### src/rtl/snn_tdm_scheduler.sv
// rtl/snn_tdm_scheduler.sv - time-multiplexed quadratic integrate-and-fire neuron sweep scheduler
// One update datapath serves all neurons; spikes are queued for a downstream router.
module snn_tdm_scheduler #(
  parameter int N_NEURONS  = 4,
  parameter int ID_W       = 2,
  parameter int THRESH     = 50,
  parameter int V_RESET    = -20,
  parameter int FIFO_DEPTH = 4
) (
  input  logic                   clk,
  input  logic                   rst_n,
  input  logic                   tick,
  input  logic [8*N_NEURONS-1:0] i_syn,
  output logic                   busy,
  output logic                   sweep_done,
  output logic                   spike_valid,
  output logic [ID_W-1:0]        spike_id,
  input  logic                   spike_ready,
  input  logic [ID_W-1:0]        v_rd_addr,
  output logic [7:0]             v_rd_data,
  output logic                   spike_ovf,
  output logic                   tick_miss
);

  localparam int PTR_W = $clog2(FIFO_DEPTH);

  typedef enum logic [1:0] {IDLE, LOAD, WRITE, DONE} state_t;

  state_t            state, state_nxt;
  logic [ID_W-1:0]   idx;
  logic signed [7:0] v_q, i_q;
  logic [7:0]        mem [N_NEURONS];

  logic [ID_W-1:0]   fifo [FIFO_DEPTH];
  logic [PTR_W-1:0]  wr_ptr, rd_ptr;
  logic [PTR_W:0]    count;

  logic                last_idx;
  logic                spike_hit;
  logic signed [11:0]  v_ext, i_ext, v_sh, sum;
  logic [7:0]          v_new;
  logic                pop, do_push;

  assign last_idx = (idx == ID_W'(N_NEURONS - 1));

  always_comb begin
    state_nxt  = state;
    busy       = (state != IDLE);
    sweep_done = (state == DONE);
    case (state)
      IDLE:    if (tick) state_nxt = LOAD;
      LOAD:    state_nxt = WRITE;
      WRITE:   state_nxt = last_idx ? DONE : LOAD;
      default: state_nxt = IDLE;
    endcase
  end

  // 12-bit signed arithmetic cannot overflow: |sum| stays below 400.
  always_comb begin
    v_ext     = 12'(v_q);
    i_ext     = 12'(i_q);
    v_sh      = v_ext >>> 3;
    sum       = v_ext + (i_ext >>> 2) + v_sh * v_sh;
    spike_hit = (state == WRITE) && (int'(v_q) >= THRESH);
    if (sum > 12'sd127)
      v_new = 8'd127;
    else if (sum < -12'sd128)
      v_new = 8'h80;
    else
      v_new = sum[7:0];
  end

  always_ff @(posedge clk or posedge rst_n) begin
    if (rst_n) begin
      state     <= IDLE;
      idx       <= '0;
      v_q       <= '0;
      i_q       <= '0;
      tick_miss <= 1'b0;
      for (int k = 0; k < N_NEURONS; k++) mem[k] <= '0;
    end else begin
      state <= state_nxt;
      if (tick && state != IDLE) tick_miss <= 1'b1;
      case (state)
        IDLE: if (tick) idx <= '0;
        LOAD: begin
          v_q <= mem[idx];
          i_q <= i_syn[int'(idx)*8 +: 8];
        end
        WRITE: begin
          mem[idx] <= spike_hit ? 8'(V_RESET) : v_new;
          if (!last_idx) idx <= idx + 1'b1;
        end
        default: ;
      endcase
    end
  end

  // A full FIFO still accepts a push when the head leaves in the same cycle.
  assign pop     = spike_valid && spike_ready;
  assign do_push = spike_hit && ((count < (PTR_W+1)'(FIFO_DEPTH)) || pop);

  always_ff @(posedge clk or posedge rst_n) begin
    if (rst_n) begin
      wr_ptr    <= '0;
      rd_ptr    <= '0;
      count     <= '0;
      spike_ovf <= 1'b0;
      for (int k = 0; k < FIFO_DEPTH; k++) fifo[k] <= '0;
    end else begin
      if (spike_hit && !do_push) spike_ovf <= 1'b1;
      if (do_push) begin
        fifo[wr_ptr] <= idx;
        wr_ptr       <= wr_ptr + 1'b1;
      end
      if (pop) rd_ptr <= rd_ptr + 1'b1;
      case ({do_push, pop})
        2'b10:   count <= count + 1'b1;
        2'b01:   count <= count - 1'b1;
        default: ;
      endcase
    end
  end

  assign spike_valid = (count != '0);
  assign spike_id    = fifo[rd_ptr];
  assign v_rd_data   = mem[v_rd_addr];

endmodule

### config.mk
export PLATFORM = asap7
export DESIGN_NAME = snn_tdm_scheduler
export DESIGN_NICKNAME = d
export VERILOG_FILES = /design/src/rtl/snn_tdm_scheduler.sv
export SDC_FILE = /design/constraint.sdc
export NUM_CORES = 1
export LEC_CHECK = 0
export BUFFER_PORTS_ARGS = -buffer_cell BUFx2_ASAP7_75t_R
export CORE_ASPECT_RATIO = 2
export CORE_MARGIN = 1.5
export CORE_UTILIZATION = 55
export CORNER = TC
export DETAILED_ROUTE_END_ITERATION = 8
export PLACE_DENSITY_LB_ADDON = 0.08
export SLEW_MARGIN = 40
export SYNTH_ARGS = -nofsm -noshare
export SYNTH_HDL_FRONTEND = slang
export SYNTH_SLANG_ARGS = --single-unit
### constraint.sdc
# times in ps, capacitances in fF
create_clock -name clk -period 700 [get_ports clk]
set_input_delay 70 -clock clk [delete_from_list [all_inputs] [get_ports clk]]
set_output_delay 70 -clock clk [all_outputs]
set_load 3 [all_outputs]
### asap7_excerpts/config.mk
# From asap7/config.mk (excerpt)
# A value set with ?= is a default, which the design's own settings replace.
export DONT_USE_CELLS          = *x1p*_ASAP7* *xp*_ASAP7*
export DONT_USE_CELLS          += SDF* ICG*
export IO_PLACER_H             ?= M4
export IO_PLACER_V             ?= M5
export MIN_ROUTING_LAYER       ?= M2
export MIN_CLK_ROUTING_LAYER   ?= M4
export MAX_ROUTING_LAYER       ?= M7
### asap7_excerpts/tech.lef
# From asap7/lef/asap7_tech_1x_201209.lef (excerpt)
LAYER M2
  TYPE ROUTING ;
  DIRECTION HORIZONTAL ;
  WIDTH 0.018 ;
  PITCH 0.045 0.036 ;
END M2
LAYER M3
  TYPE ROUTING ;
  DIRECTION VERTICAL ;
  PITCH 0.036 ;
  WIDTH 0.018 ;
END M3
LAYER M4
  TYPE ROUTING ;
  DIRECTION HORIZONTAL ;
  PITCH 0.048 ;
  WIDTH 0.024 ;
END M4
LAYER M5
  TYPE ROUTING ;
  DIRECTION VERTICAL ;
  PITCH 0.048 ;
  WIDTH 0.024 ;
END M5
LAYER M6
  TYPE ROUTING ;
  DIRECTION HORIZONTAL ;
  PITCH 0.064 ;
  WIDTH 0.032 ;
END M6
LAYER M7
  TYPE ROUTING ;
  DIRECTION VERTICAL ;
  PITCH 0.064 ;
  WIDTH 0.032 ;
  TYPE ROUTING ;
  DIRECTION VERTICAL ;
END M7
# From asap7/lef/asap7sc7p5t_28_R_1x_220121a.lef (excerpt)
SITE asap7sc7p5t
  CLASS CORE ;
  SIZE 0.054 BY 0.270 ;
END asap7sc7p5t
### asap7_excerpts/setRC.tcl
# From asap7/setRC.tcl (excerpt)
# kohm/um and fF/um, for estimates until the routed wires are extracted.
set_layer_rc -layer M2 -resistance 4.62311E-02 -capacitance 1.84542E-01
set_layer_rc -layer M3 -resistance 3.63251E-02 -capacitance 1.53955E-01
set_layer_rc -layer M4 -resistance 2.03083E-02 -capacitance 1.89434E-01
set_layer_rc -layer M5 -resistance 1.93005E-02 -capacitance 1.71593E-01
set_layer_rc -layer M6 -resistance 1.18619E-02 -capacitance 1.76146E-01
set_layer_rc -layer M7 -resistance 1.25311E-02 -capacitance 1.47030E-01
set_wire_rc -signal -resistance 3.23151E-02 -capacitance 1.73323E-01
set_wire_rc -clock -resistance 5.13971E-02 -capacitance 1.44549E-01
### asap7_excerpts/cells.lib
/* An excerpt, not the whole library; the values are those that the flow read. It holds, for a
   selection of cell families, the type with the most instances after synthesis of run 1. Some cells
   of the worst setup path after layout of run 1 are included. Some of that path's arcs have their
   delay table, in full. Where several tables fit an arc's edges, the slowest sets its delay; tables
   that set no delay on this path are left out. Units and nominal conditions, the same in each file,
   are given once. Everything else is left out. */
/* asap7/lib/NLDM/asap7sc7p5t_AO_RVT_TT_nldm_211120.lib.gz */
library (asap7sc7p5t_AO_RVT_TT_nldm_211120) {
  delay_model : table_lookup;
  capacitive_load_unit (1,ff);
  leakage_power_unit : "1pW";
  time_unit : "1ps";
  voltage_unit : "1V";
  input_threshold_pct_fall : 50;
  input_threshold_pct_rise : 50;
  nom_temperature : 25;
  nom_voltage : 0.7;
  output_threshold_pct_fall : 50;
  output_threshold_pct_rise : 50;
  slew_lower_threshold_pct_fall : 10;
  slew_lower_threshold_pct_rise : 10;
  slew_upper_threshold_pct_fall : 90;
  slew_upper_threshold_pct_rise : 90;
  operating_conditions (PVT_0P7V_25C) {
    process : 1;
    temperature : 25;
    voltage : 0.7;
  }
  cell (AO21x1_ASAP7_75t_R) {
    area : 0.08748;
    leakage_power () {
      value : 121.333;
    }
    pin (Y) {
      direction : output;
      function : "(A1 * A2) + (B)";
    }
    pin (A1) {
      direction : input;
      capacitance : 0.556025;
      rise_capacitance : 0.556025;
      fall_capacitance : 0.547479;
    }
    pin (A2) {
      direction : input;
      capacitance : 0.57002;
      rise_capacitance : 0.57002;
      fall_capacitance : 0.56961;
    }
    pin (B) {
      direction : input;
      capacitance : 0.570737;
      rise_capacitance : 0.56451;
      fall_capacitance : 0.570737;
    }
  }
}
/* asap7/lib/NLDM/asap7sc7p5t_INVBUF_RVT_TT_nldm_220122.lib.gz */
library (asap7sc7p5t_INVBUF_RVT_TT_nldm_211120) {
  lu_table_template (delay_template_7x7_x1) {
    variable_1 : input_net_transition;
    variable_2 : total_output_net_capacitance;
  }
  cell (BUFx4f_ASAP7_75t_R) {
    area : 0.11664;
    pin (Y) {
      direction : output;
      function : "A";
      timing () {
        related_pin : "A";
        timing_sense : positive_unate;
        timing_type : combinational;
        cell_fall (delay_template_7x7_x1) {
          index_1 ("5, 10, 20, 40, 80, 160, 320");
          index_2 ("2.88, 5.76, 11.52, 23.04, 46.08, 92.16, 184.32");
          values ( \
            "17.5583, 20.5875, 25.786, 35.4786, 54.4053, 92.0389, 167.31", \
            "19.3682, 22.2991, 27.5197, 37.2111, 56.1482, 93.8248, 169.025", \
            "22.941, 25.9408, 31.1485, 40.7929, 59.7147, 97.3682, 172.606", \
            "29.1482, 32.2832, 37.5894, 47.3104, 66.2207, 103.872, 179.093", \
            "37.6572, 41.0096, 46.4767, 56.3074, 75.2479, 112.885, 188.077", \
            "49.3272, 53.0293, 58.8719, 68.9032, 87.8997, 125.603, 200.791", \
            "65.1714, 69.4228, 75.8664, 86.4103, 105.288, 142.726, 217.684" \
          );
        }
      }
    }
    pin (A) {
      direction : input;
      capacitance : 1.00419;
      rise_capacitance : 1.00419;
      fall_capacitance : 1.00375;
    }
  }
  cell (INVx1_ASAP7_75t_R) {
    area : 0.04374;
    leakage_power () {
      value : 51.1588;
    }
    pin (Y) {
      direction : output;
      function : "!A";
    }
    pin (A) {
      direction : input;
      capacitance : 0.619928;
      rise_capacitance : 0.619928;
      fall_capacitance : 0.619647;
    }
  }
}
/* asap7/lib/NLDM/asap7sc7p5t_OA_RVT_TT_nldm_211120.lib.gz */
library (asap7sc7p5t_OA_RVT_TT_nldm_211120) {
  cell (OA211x2_ASAP7_75t_R) {
    area : 0.11664;
    leakage_power () {
      value : 158.446;
    }
    pin (Y) {
      direction : output;
      function : "(A1 * B * C) + (A2 * B * C)";
    }
    pin (A1) {
      direction : input;
      capacitance : 0.488092;
      rise_capacitance : 0.483123;
      fall_capacitance : 0.488092;
    }
    pin (A2) {
      direction : input;
      capacitance : 0.516908;
      rise_capacitance : 0.516651;
      fall_capacitance : 0.516908;
    }
    pin (B) {
      direction : input;
      capacitance : 0.393812;
      rise_capacitance : 0.393812;
      fall_capacitance : 0.387549;
    }
    pin (C) {
      direction : input;
      capacitance : 0.404454;
      rise_capacitance : 0.404454;
      fall_capacitance : 0.395856;
    }
  }
}
/* asap7/lib/NLDM/asap7sc7p5t_SEQ_RVT_TT_nldm_220123.lib */
library (asap7sc7p5t_SEQ_RVT_TT_nldm_220123) {
  cell (DFFASRHQNx1_ASAP7_75t_R) {
    area : 0.37908;
    leakage_power () {
      value : 288.555;
    }
    pin (QN) {
      direction : output;
      function : "IQN";
    }
    pin (CLK) {
      direction : input;
      capacitance : 0.462899;
      rise_capacitance : 0.462899;
      fall_capacitance : 0.461096;
    }
    pin (D) {
      direction : input;
      capacitance : 0.561679;
      rise_capacitance : 0.561679;
      fall_capacitance : 0.558755;
    }
    pin (RESETN) {
      direction : input;
      capacitance : 0.73979;
      rise_capacitance : 0.73979;
      fall_capacitance : 0.737324;
    }
    pin (SETN) {
      direction : input;
      capacitance : 1.07945;
      rise_capacitance : 1.07724;
      fall_capacitance : 1.07945;
    }
    ff (IQN,IQNN) {
      clear : "!SETN";
      clocked_on : "CLK";
      next_state : "!D";
      preset : "!RESETN";
    }
  }
}
/* asap7/lib/NLDM/asap7sc7p5t_SIMPLE_RVT_TT_nldm_211120.lib.gz */
library (asap7sc7p5t_SIMPLE_RVT_TT_nldm_211120) {
  lu_table_template (delay_template_7x7_x1) {
    variable_1 : input_net_transition;
    variable_2 : total_output_net_capacitance;
  }
  cell (FAx1_ASAP7_75t_R) {
    area : 0.20412;
    pin (CON) {
      direction : output;
      function : "(!A * !B) + (!A * !CI) + (!B * !CI)";
    }
    pin (SN) {
      direction : output;
      function : "(A * B * !CI) + (A * !B * CI) + (!A * B * CI) + (!A * !B * !CI)";
      timing () {
        related_pin : "CON";
        timing_sense : negative_unate;
        timing_type : combinational_fall;
        when : "(A * B * !CI)";
        cell_fall (delay_template_7x7_x1) {
          index_1 ("5, 10, 20, 40, 80, 160, 320");
          index_2 ("0.72, 1.44, 2.88, 5.76, 11.52, 23.04, 46.08");
          values ( \
            "9.12427, 12.398, 18.7909, 31.5272, 56.9556, 107.771, 209.391", \
            "10.8285, 14.1095, 20.6066, 33.3658, 58.81, 109.612, 211.192", \
            "14.0135, 17.6039, 24.0146, 36.8151, 62.3052, 113.18, 214.715", \
            "18.2866, 23.1746, 31.0126, 44.0089, 69.345, 120.212, 221.661", \
            "23.8213, 30.5483, 41.0534, 57.5739, 83.5708, 133.98, 235.823", \
            "30.8099, 39.9598, 54.6252, 76.8691, 110.184, 161.981, 263.522", \
            "39.1439, 51.6344, 71.6335, 102.424, 148.252, 215.907, 320.89" \
          );
        }
      }
    }
    pin (A) {
      direction : input;
      capacitance : 1.82696;
      rise_capacitance : 1.82329;
      fall_capacitance : 1.82696;
    }
    pin (B) {
      direction : input;
      capacitance : 1.99671;
      rise_capacitance : 1.99586;
      fall_capacitance : 1.99671;
    }
    pin (CI) {
      direction : input;
      capacitance : 1.49446;
      rise_capacitance : 1.4923;
      fall_capacitance : 1.49446;
    }
  }
  cell (NAND2x1_ASAP7_75t_R) {
    area : 0.08748;
    leakage_power () {
      value : 91.2355;
    }
    pin (Y) {
      direction : output;
      function : "(!A) + (!B)";
    }
    pin (A) {
      direction : input;
      capacitance : 0.990183;
      rise_capacitance : 0.990183;
      fall_capacitance : 0.953971;
    }
    pin (B) {
      direction : input;
      capacitance : 0.990331;
      rise_capacitance : 0.988843;
      fall_capacitance : 0.990331;
    }
  }
  cell (XOR2x2_ASAP7_75t_R) {
    area : 0.16038;
    pin (Y) {
      direction : output;
      function : "(A * !B) + (!A * B)";
      timing () {
        related_pin : "A";
        timing_sense : negative_unate;
        timing_type : combinational;
        when : "B";
        cell_fall (delay_template_7x7_x1) {
          index_1 ("5, 10, 20, 40, 80, 160, 320");
          index_2 ("1.44, 2.88, 5.76, 11.52, 23.04, 46.08, 92.16");
          values ( \
            "26.1553, 29.153, 34.3167, 43.9281, 62.7325, 100.219, 175.064", \
            "27.7236, 30.7287, 35.8752, 45.5044, 64.2948, 101.799, 176.63", \
            "30.4971, 33.4898, 38.6542, 48.2686, 67.0888, 104.566, 179.404", \
            "34.4458, 37.431, 42.6306, 52.1919, 70.9818, 108.44, 183.289", \
            "39.7311, 42.7322, 47.9061, 57.4874, 76.2791, 113.782, 188.595", \
            "46.8109, 49.8376, 55.0485, 64.6569, 83.4412, 120.873, 195.69", \
            "55.2489, 58.3212, 63.5779, 73.2471, 92.0881, 129.528, 204.379" \
          );
        }
      }
    }
    pin (A) {
      direction : input;
      capacitance : 0.920837;
      rise_capacitance : 0.839147;
      fall_capacitance : 0.920837;
    }
    pin (B) {
      direction : input;
      capacitance : 0.972031;
      rise_capacitance : 0.972031;
      fall_capacitance : 0.964337;
    }
  }
}
Word-level counts from Yosys, hierarchy flattened --
Cells that the tools add are included.
Storage, ports and cells: flip-flop bits (word level) 69, input port bits 38, output and inout port bits 15, word-level logic and storage cells 88
Operators by class: add/sub/neg operators 7, $mul 1, $lt $le $gt $ge 10, equal/unequal tests 8, shifts and indexed selects 1, mux-type cells 25, bitwise operators 4, reduce and logical (&&, ||, !) cells 15
Operators by type and width (count):
- $mux 8 | 8
- $bmux 8 s2 | 2
- $bwmux 32 | 1
- $shiftx 32x6->8 | 1
- $demux 8 s2 | 1
- $mux 2 | 7
- $ge 3x3->1 const B | 4
- $not 2->3 | 4
- $add 9x10->11 | 1
- $gt 11x8->1 const B | 1
- $lt 11x8->1 const B | 1
- $mul 5x5->10 | 1
- $add 8x6->9 | 1
- $bwmux 8 | 1
- $eq 2x2->1 const B | 4
- $ge 8x7->1 const B | 1
- $logic_and 1x1->1 | 7
- $add 2x1->2 const B | 3
- $lt 3x1->1 const B | 2
- $pmux 2 s3 | 1
- $pmux 3 s2 | 1
- $reduce_bool 2->1 | 3
- $bmux 2 s2 | 1
- $demux 2 s2 | 1
- 11 further kinds | 13

Depth between registers and ports, before layout --
Gate-level depths: netlist of run 1.
word-level depth 7, depth in mapped cells 21, gate-level depth less buffers 19

Worst setup path before layout of run 1 --
No wires, ideal clock.
path kind reg2reg, start register v_q[6], end register mem[26] (netlist name), arrival time 762.9 ps, required time 671.5 ps, slack -91.4 ps, stages on the path, launching flop included 21, path through DFFASRHQNx1 BUFx2 OR2x2 FAx1 AND3x1 AO21x1 AO32x1 AO22x1 FAx1 INVx1 FAx1 FAx1 INVx1 MAJx2 MAJx2 XOR2x2 XNOR2x2 XNOR2x2 XOR2x2 BUFx6f AOI22x1
On the way: word-level cells in the longest chain between the ends 7, elaborated cells between the ends (all ways) 11, classes of those cells 2 x add/sub; 1 x mul; 3 x order compare; 4 x mux; 1 x reduce/logical
Ends and longest elaborated chain:
- start, declared | line 31 | logic signed [7:0] v_q, i_q;
- start signal, assigned | line 87 | v_q <= mem[idx];
- $mul 5x5->10 / $add 8x6->9 (equally long branches) | line 63 | sum = v_ext + (i_ext >>> 2) + v_sh * v_sh;
- $add 9x10->11 | line 63
- $lt 11x8->1 | line 67 | else if (sum < -12'sd128)
- $mux 8 | line 67
- $mux 8 | line 65 | if (sum > 12'sd127)
- $mux 8 * | line 91 | mem[idx] <= spike_hit ? 8'(V_RESET) : v_new;
- $bwmux 32 * | line 91
- end signal, assigned by index | line 91
- end, declared | line 32 | logic [7:0] mem [N_NEURONS];
Mark *: on every way between the ends. The rest lies on a longest branch, timed or not. A chain may end at the register's enable or synchronous reset.

Worst setup path in the final report of run 1 --
start register v_q[4], end register mem[12] (netlist name)
The elaborated chain is that of the path after synthesis.

The excerpt's cells in the synthesized netlist of run 1 --
Cells by type:
- DFFASRHQNx1 | count 67, total area 25.398 um2
- INVx1 | count 65, total area 2.843 um2
- NAND2x1 | count 60, total area 5.249 um2
- AO21x1 | count 42, total area 3.674 um2
- OA211x2 | count 37, total area 4.316 um2
- FAx1 | count 14, total area 2.858 um2
- XOR2x2 | count 8, total area 1.283 um2
- other types (28) | count 277, total area 30.458 um2
- total | count 570, total area 76.078 um2

Cell delays on the worst setup path of the routed design of run 1 --
Extracted parasitics: loads include the wires, and delays are computed at the effective capacitance, not at the whole load.
Start of the path: path kind reg2reg, clock arrival at the launching flip-flop 62.8 ps
Arcs:
- DFFASRHQNx1 | timing arc CLK -> QN, edges rise -> fall, input wire delay 0.0 ps, slew at the input 22.9 ps, load capacitance 1.90 fF, cell delay 66.8 ps, output arrival 129.7 ps
- BUFx4f | timing arc A -> Y, edges fall -> fall, input wire delay 0.2 ps, slew at the input 31.7 ps, load capacitance 12.85 fF, cell delay 35.4 ps, output arrival 165.2 ps
- OR2x2 | timing arc A -> Y, edges fall -> fall, input wire delay 1.7 ps, slew at the input 28.5 ps, load capacitance 3.70 fF, cell delay 34.2 ps, output arrival 201.0 ps
- FAx1 | timing arc B -> SN, edges fall -> fall, input wire delay 0.3 ps, slew at the input 19.5 ps, load capacitance 2.19 fF, cell delay 68.6 ps, output arrival 269.9 ps
- FAx1 | timing arc B -> CON, edges fall -> rise, input wire delay 0.2 ps, slew at the input 68.8 ps, load capacitance 2.09 fF, cell delay 51.4 ps, output arrival 321.4 ps
- FAx1 | timing arc CON -> SN, edges rise -> fall, input wire delay 0.0 ps, slew at the input 64.1 ps, load capacitance 2.12 fF, cell delay 32.0 ps, output arrival 353.4 ps
- FAx1 | timing arc B -> CON, edges fall -> rise, input wire delay 0.1 ps, slew at the input 67.1 ps, load capacitance 1.63 fF, cell delay 46.7 ps, output arrival 400.3 ps
- FAx1 | timing arc CON -> SN, edges rise -> fall, input wire delay 0.0 ps, slew at the input 56.8 ps, load capacitance 1.71 fF, cell delay 27.9 ps, output arrival 428.2 ps
- FAx1 | timing arc CI -> CON, edges fall -> rise, input wire delay 0.1 ps, slew at the input 55.6 ps, load capacitance 1.89 fF, cell delay 43.7 ps, output arrival 472.0 ps
- FAx1 | timing arc CON -> SN, edges rise -> fall, input wire delay 0.0 ps, slew at the input 59.3 ps, load capacitance 0.67 fF, cell delay 20.6 ps, output arrival 492.6 ps
- BUFx3 | timing arc A -> Y, edges fall -> fall, input wire delay 0.0 ps, slew at the input 33.4 ps, load capacitance 2.29 fF, cell delay 27.4 ps, output arrival 520.0 ps
- MAJx2 | timing arc B -> Y, edges fall -> fall, input wire delay 0.4 ps, slew at the input 11.0 ps, load capacitance 1.15 fF, cell delay 29.6 ps, output arrival 550.0 ps
- MAJx2 | timing arc C -> Y, edges fall -> fall, input wire delay 0.1 ps, slew at the input 11.7 ps, load capacitance 1.24 fF, cell delay 28.7 ps, output arrival 578.8 ps
- XOR2x2 | timing arc A -> Y, edges fall -> rise, input wire delay 0.1 ps, slew at the input 12.6 ps, load capacitance 1.12 fF, cell delay 33.8 ps, output arrival 612.7 ps
- XNOR2x2 | timing arc A -> Y, edges rise -> fall, input wire delay 0.1 ps, slew at the input 11.9 ps, load capacitance 1.72 fF, cell delay 36.7 ps, output arrival 649.5 ps
- XNOR2x2 | timing arc B -> Y, edges fall -> rise, input wire delay 0.1 ps, slew at the input 13.0 ps, load capacitance 1.69 fF, cell delay 31.1 ps, output arrival 680.8 ps
- XOR2x2 | timing arc A -> Y, edges rise -> fall, input wire delay 0.2 ps, slew at the input 13.6 ps, load capacitance 4.99 fF, cell delay 34.9 ps, output arrival 715.9 ps
- BUFx6f | timing arc A -> Y, edges fall -> fall, input wire delay 1.1 ps, slew at the input 25.6 ps, load capacitance 10.58 fF, cell delay 27.2 ps, output arrival 744.2 ps
- AOI221x1 | timing arc B1 -> Y, edges fall -> rise, input wire delay 2.4 ps, slew at the input 20.2 ps, load capacitance 0.87 fF, cell delay 17.8 ps, output arrival 764.4 ps
End of the path: arrival time 764.5 ps, required time 742.6 ps, slack -21.9 ps

==> results of run 1 <==
==> kinds of logic after synthesis <==
| logic type | after synthesis | share of synthesized area |
|---|---|---|
| AND/OR/NAND/NOR | 184 | 0.215 |
| other | 1 | 0.000575 |
| AO/OA/AOI/OAI | 154 | 0.239 |
| adder cells (fa/ha/maj) | 21 | 0.0496 |
| buffers and inverters | 105 | 0.0811 |
| XOR/XNOR | 38 | 0.0805 |
| flip-flops | 67 | 0.334 |
==> synthesized netlist by cell type <==
master       instances
XOR2x2               8
INVx1               65
BUFx6f               3
AOI211x1             1
AO22x1               1
AND3x1              24
NAND2x1             60
OA31x2               1
AND5x1               2
AOI21x1              6
OAI21x1              6
TIEHIx1              1
MAJx2                7
AO21x1              42
XNOR2x1              2
AO32x1               2
AO221x1              2
NAND3x1              1
BUFx12f              1
OA211x2             37
AO21x2               1
AND2x2              28
FAx1                14
OA22x2               6
AOI221x1            12
NOR2x1              24
AND4x1               4
XNOR2x2             28
OA21x2              24
BUFx2               36
DFFASRHQNx1         67
OR2x2               11
OR4x1                5
AOI22x1             13
OR3x1               25
==> area by class of cell <==
cell class | instances | area (um^2)
Tap cell | 122 | 3.56
Multi-Input combinational cell | 397 | 44.5
Sequential cell | 67 | 25.4
Fill cell | 761 | 48.2
Tie cell | 67 | 2.93
Timing Repair Buffer | 78 | 6.88
Inverter | 65 | 2.87
Clock inverter | 5 | 0.437
Clock buffer | 11 | 1.27
==> worst reg2reg max path: cells and delay by family (launching register included) <==
kind,cells,stage delay (ps)
compound gates,1,20
flops,1,67
buf+inv,3,91
fa+ha+maj,6,350
xor+xnor,4,137
simple gates,1,36
==> path summary, 6_finish.rpt <==
path / startpoint / endpoint / slack, ps / cells past startpoint
max: v_q[4] / mem[12] / -22 / 15
min: rst_n / tick_miss / 25 / 3
max reg2reg: v_q[4] / mem[12] / -22 / 15
min reg2reg: mem[5] / mem[5] / 56 / 1
max in group asynchronous: rst_n / mem[6] / 608 / 4
min in group clk: tick / tick_miss / 29 / 2
==> sequential cells by signal, summed over array words and instances (netlist names) <==
register and flops:
count 3, fifo 8, i_q 6, idx 2, mem 32, rd_ptr 2
spike_ovf 1, state 2, tick_miss 1, v_q 8, wr_ptr 2
==> metrics by stage <==
step	std cells	hold WS (ps)	instance area, um^2	util
3_3_place_gp	783	56.6	84.4	0.621
3_5_place_dp	785	57.3	85.1	0.625
6_report	812	25.0	87.9	0.646
4_1_cts	810	24.9	87.7	0.644
5_1_grt	812	23.4	87.9	0.646
2_1_floorplan	636	55.3	79.1	-
==> routing by layer <==
metal	vias to the layer above	routed length, um	share of wire	GRT usage
M7	-	0	0	0
M6	0	0	0	0
M5	0	59	0.034	0.0267
M4	51	106	0.061	0.0194
M3	286	1060	0.61	0.245
M2	3126	505	0.29	0.175
M1	2064	-	-	-
==> what timing repair did <==
| action | in CTS | in global routing |
|---|---|---|
| pin swaps | 11 | 1 |
| setup buffers | 9 | 0 |
| setup endpoints to repair | 28 | 28 |
| gates resized for setup | 4 | 0 |
==> impl_metrics.toml, run 1 <==
[routing]
drt_pre_antenna_iters = 3
routed_wl_um = 1740
antenna_left = 0
routedWlPerCell_um = 2.14
drc = 0
vias = 5527
vias_per_cell = 6.81
dr.first_iter.drc_count = 77

[cells_and_area]
diodes = 0
area_delta_synth_final_pct = 15.5
drive_gt1_frac = 0.361
layout_common_cells = "DFFASRHQNx1 (67), TIEHIx1 (67), INVx1 (63)"
nets = 737

[critical_path]
crit_top_cell = "FAx1"
path_cells = "BUFx4f > OR2x2 > FAx1 > FAx1 > FAx1 > FAx1 > BUFx3 > MAJx2 > MAJx2 > XOR2x2 > XNOR2x2 > XNOR2x2 > XOR2x2 > BUFx6f > AOI221x1"
crit_arrival_ps = 764
cp.required_ps = 743
slowest_stage = "FAx1"
critPathKind = "reg -> reg"
critPathTopFamily = "adder cells"
critPathLaunchType = "flip-flop"
endpoint_kind = "flip-flop"
critPathBufInv = 3
cp_max_fo = 15
slowest_delay_ps = 83

[cts]
tritoncts = "built"
clock_path_buffers = 2
clk_pin_slew_ps = 24
cts_hold_buf = 0
clock-root-buffer = "BUFx4"
clkLatencyLatePin_ps = 64
htree_levels = 3
numClockSinks = 67
numCtsBuffers = 9

[floorplanning]
ios = 53
core-area_um2 = 136
fp-row-count = 61
die_x_um = 11.3
die-area_um2 = 222
die_height_um = 19.6
start_util = 0.559

[timing]
setup_violations = 28
tightest_slew_ps = 178
fmax_mhz = 1390
finalHoldViolations = 0
setup_ws_ps = -21.9
setup_tns_ps = -461
period_minus_slack_ps = 722
rsz0062_at_grt = "yes"
post-route-period-util = 1.03
slew_violations = 0
slew_headroom = 0.443
clock-skew-final_ps = 4.34

[synthesis]
synth_area_per_cell_um2 = 0.133
syn-cell-area_um2 = 76.1
yosysWarnings = 1
ys_types = 35
synth.area.top_cells = "DFFASRHQNx1 (33%), NAND2x1 (6.9%), XNOR2x2 (5.9%), OA211x2 (5.7%), AO21x1 (4.8%)"
yosys.area.top_type_share = 0.334
ys_seq_elements = 67
netlist_instances = 570
seq_area_frac_synth = 0.334
yosysTopAreaCell = "DFFASRHQNx1"

[global_routing]
grt_max_degree = 49
grt_overflow = 0
grt_usage = 0.0979
grt_pass1_vias = 5401
grt_pass1_wl_um = 2730

[place]
post-place-ws_ps = -55.7
gp_congestion = 0.578
dp_hpwl_um = 1330
io_buffers = 44

[hold_path]
hold_path.class = "in -> async"

[flow_run]
drv_cap = 0

[status]
violations = "setup timing"
status = "complete, but fails checks"
Power of run 1 is not shown: default switching activity piles up to over one toggle a cycle in this logic, so the estimate is an artifact.
==> inputs of run 2 (changes only) <==
--- a/config.mk
+++ b/config.mk
@@ -6,9 +6,11 @@
 export NUM_CORES = 1
 export LEC_CHECK = 0
 export BUFFER_PORTS_ARGS = -buffer_cell BUFx2_ASAP7_75t_R
+export CELL_PAD_IN_SITES_DETAIL_PLACEMENT = 1
+export CELL_PAD_IN_SITES_GLOBAL_PLACEMENT = 2
 export CORE_ASPECT_RATIO = 2
 export CORE_MARGIN = 1.5
-export CORE_UTILIZATION = 55
+export CORE_UTILIZATION = 37
 export CORNER = TC
 export DETAILED_ROUTE_END_ITERATION = 8
 export PLACE_DENSITY_LB_ADDON = 0.08
==> run 2 against run 1 <==
Effect of this change: the run still ends with setup timing unresolved; worst setup slack better by 7.2 ps; non-clock buffer count is 9 higher; sequential share of layout area is 0.70 points lower; via count is 1.4% higher; final cell count is 4.3% higher; flip-flop and latch count stayed put; critical path depth is 7 higher; fmax is 1.0% higher; critical endpoint is now mem[25]; final area is 2.5% higher; global-route usage is 1.7 points lower; first-iteration DRC count is 13% higher; die area is 38% higher.
==> impl_metrics.toml, run 2 (synthesis gave the netlist of run 1 again) <==
[status]
status = "complete, but fails checks"
violations = "setup timing"

[place]
post-place-ws_ps = -57.4
io_buffers = 44
place_area_um2 = 86.7
dp_hpwl_um = 1580
gp_congestion = 0.525

[timing]
slew_headroom = 0.453
post-route-period-util = 1.02
clock-skew-final_ps = 6.09
tightest_slew_ps = 175
setup_violations = 24
rsz0062_at_grt = "yes"
period_minus_slack_ps = 715
setup_ws_ps = -14.7
slew_violations = 0
setup_tns_ps = -307
finalHoldViolations = 0
fmax_mhz = 1400

[critical_path]
critPathLaunchType = "flip-flop"
crit_arrival_ps = 761
endpoint_kind = "flip-flop"
critPathKind = "reg -> reg"
reg2reg_depth = 22
cp_max_fo = 5
cp.required_ps = 746

[cells_and_area]
nets = 746
drive_gt1_frac = 0.372
nFillCells = 1363
final_cell_area_um2 = 90.1
diodes = 0
largest-register = "mem"
largestRegisters = "mem: 32 flops, fifo: 8 flops, v_q: 8 flops"
layout_common_cells = "DFFASRHQNx1 (67), TIEHIx1 (67), INVx1 (62)"
area_delta_synth_final_pct = 18.4
largest_reg_flops = 32

[cts]
clk_pin_slew_ps = 26
clkLatencyLatePin_ps = 65
numClockSinks = 67
cts_hold_buf = 0
clock-root-buffer = "BUFx4"
numCtsBuffers = 9
clock_path_buffers = 2
tritoncts = "built"
htree_levels = 3

[floorplanning]
die-area_um2 = 306
die_height_um = 23.3
core-area_um2 = 202
die_x_um = 13.1
fp-row-count = 74
start_util = 0.377
ios = 53

[flow_run]
drv_cap = 0

[global_routing]
grt_pass1_wl_um = 3090
grt_usage = 0.0810
grt_max_degree = 49
grt_overflow = 0
grt_pass1_vias = 5638

[routing]
vias_per_cell = 6.62
drt_pre_antenna_iters = 4
routed_wl_um = 2030
drc = 0
vias = 5606
dr.first_iter.drc_count = 87
antenna_left = 0
routedWlPerCell_um = 2.39

[hold_path]
hold_path.class = "in -> reg"
whs_path_depth = 2
[run 2: changes by cell type in the layout (fill, tap and decap cells not counted)]
cell	change
BUFx12f	+1
INVx5	+1
BUFx6f	+7
INVx4	-2
BUFx16f	-1
INVx6	-1
NOR2x1	-1
NOR2x2	+1
BUFx2	+1
BUFx10	+2
INVx3	-1
INVx1	-1
BUFx3	+2
INVx2	+1
[run 2: area by class of cell]
type | count | area [um^2] | area share
clock buffer | 14 | 1.75 | 0.0194
clock inverter | 2 | 0.175 | 0.00194
inverter | 65 | 2.89 | 0.0320
multi-input combinational | 397 | 44.6 | 0.495
sequential | 67 | 25.4 | 0.282
tap | 148 | 4.32 | 0.0479
tie | 67 | 2.93 | 0.0325
timing repair buffer | 87 | 8.02 | 0.0890
[run 2: worst max-delay path, cell delays in order (launching register included)]
cell,delay [ps]
DFFASRHQNx1,70
INVx2,19
NAND2x2,11
FAx1,52
BUFx3,26
AND3x1,16
AO21x1,21
AO32x1,29
AO22x2,28
FAx1,37
INVx1,20
FAx1,50
BUFx3,25
FAx1,27
INVx1,17
MAJx2,30
MAJx2,28
XOR2x2,33
XNOR2x2,36
XNOR2x2,31
XOR2x2,39
BUFx6f,28
AOI221x1,17
[run 2: stage by stage]
stage | utilization | instances | hold WS (ps)
CTS | 0.446 | 846 | 26.2
global placement | 0.423 | 809 | 57.3
finish | 0.446 | 847 | 27.1
global route | 0.446 | 847 | 25.0
floorplan | - | 636 | 55.3
detailed placement | 0.430 | 818 | 57.2
[run 2: metal layers]
metal | track usage | wire [um] | vias up | share of wire
M4 | 0.0128 | 70 | 40 | 0.035
M1 | - | - | 2083 | -
M7 | 0 | 0 | - | 0
M3 | 0.209 | 1250 | 164 | 0.62
M2 | 0.141 | 662 | 3319 | 0.33
M5 | 0.0211 | 43 | 0 | 0.021
M6 | 0 | 0 | 0 | 0
[run 2: worst paths after layout]
check	slack [ps]	from	end
setup / recovery	-15	v_q[7]	mem[25]
hold / removal	27	tick	tick_miss
setup reg to reg	-15	v_q[7]	mem[25]
hold reg to reg	57	mem[5]	mem[5]
max in group asynchronous	587	rst_n	v_q[4]
min in group asynchronous	29	rst_n	mem[24]
[run 2: what timing repair did]
item | CTS | global route
setup buffers | 10 | 1
endpoints found under the setup margin | 28 | 28
pin swaps | 13 | 10
cloned | 2 | 0
gates resized for setup | 13 | 0
Power of run 2 is left out for the same reason.
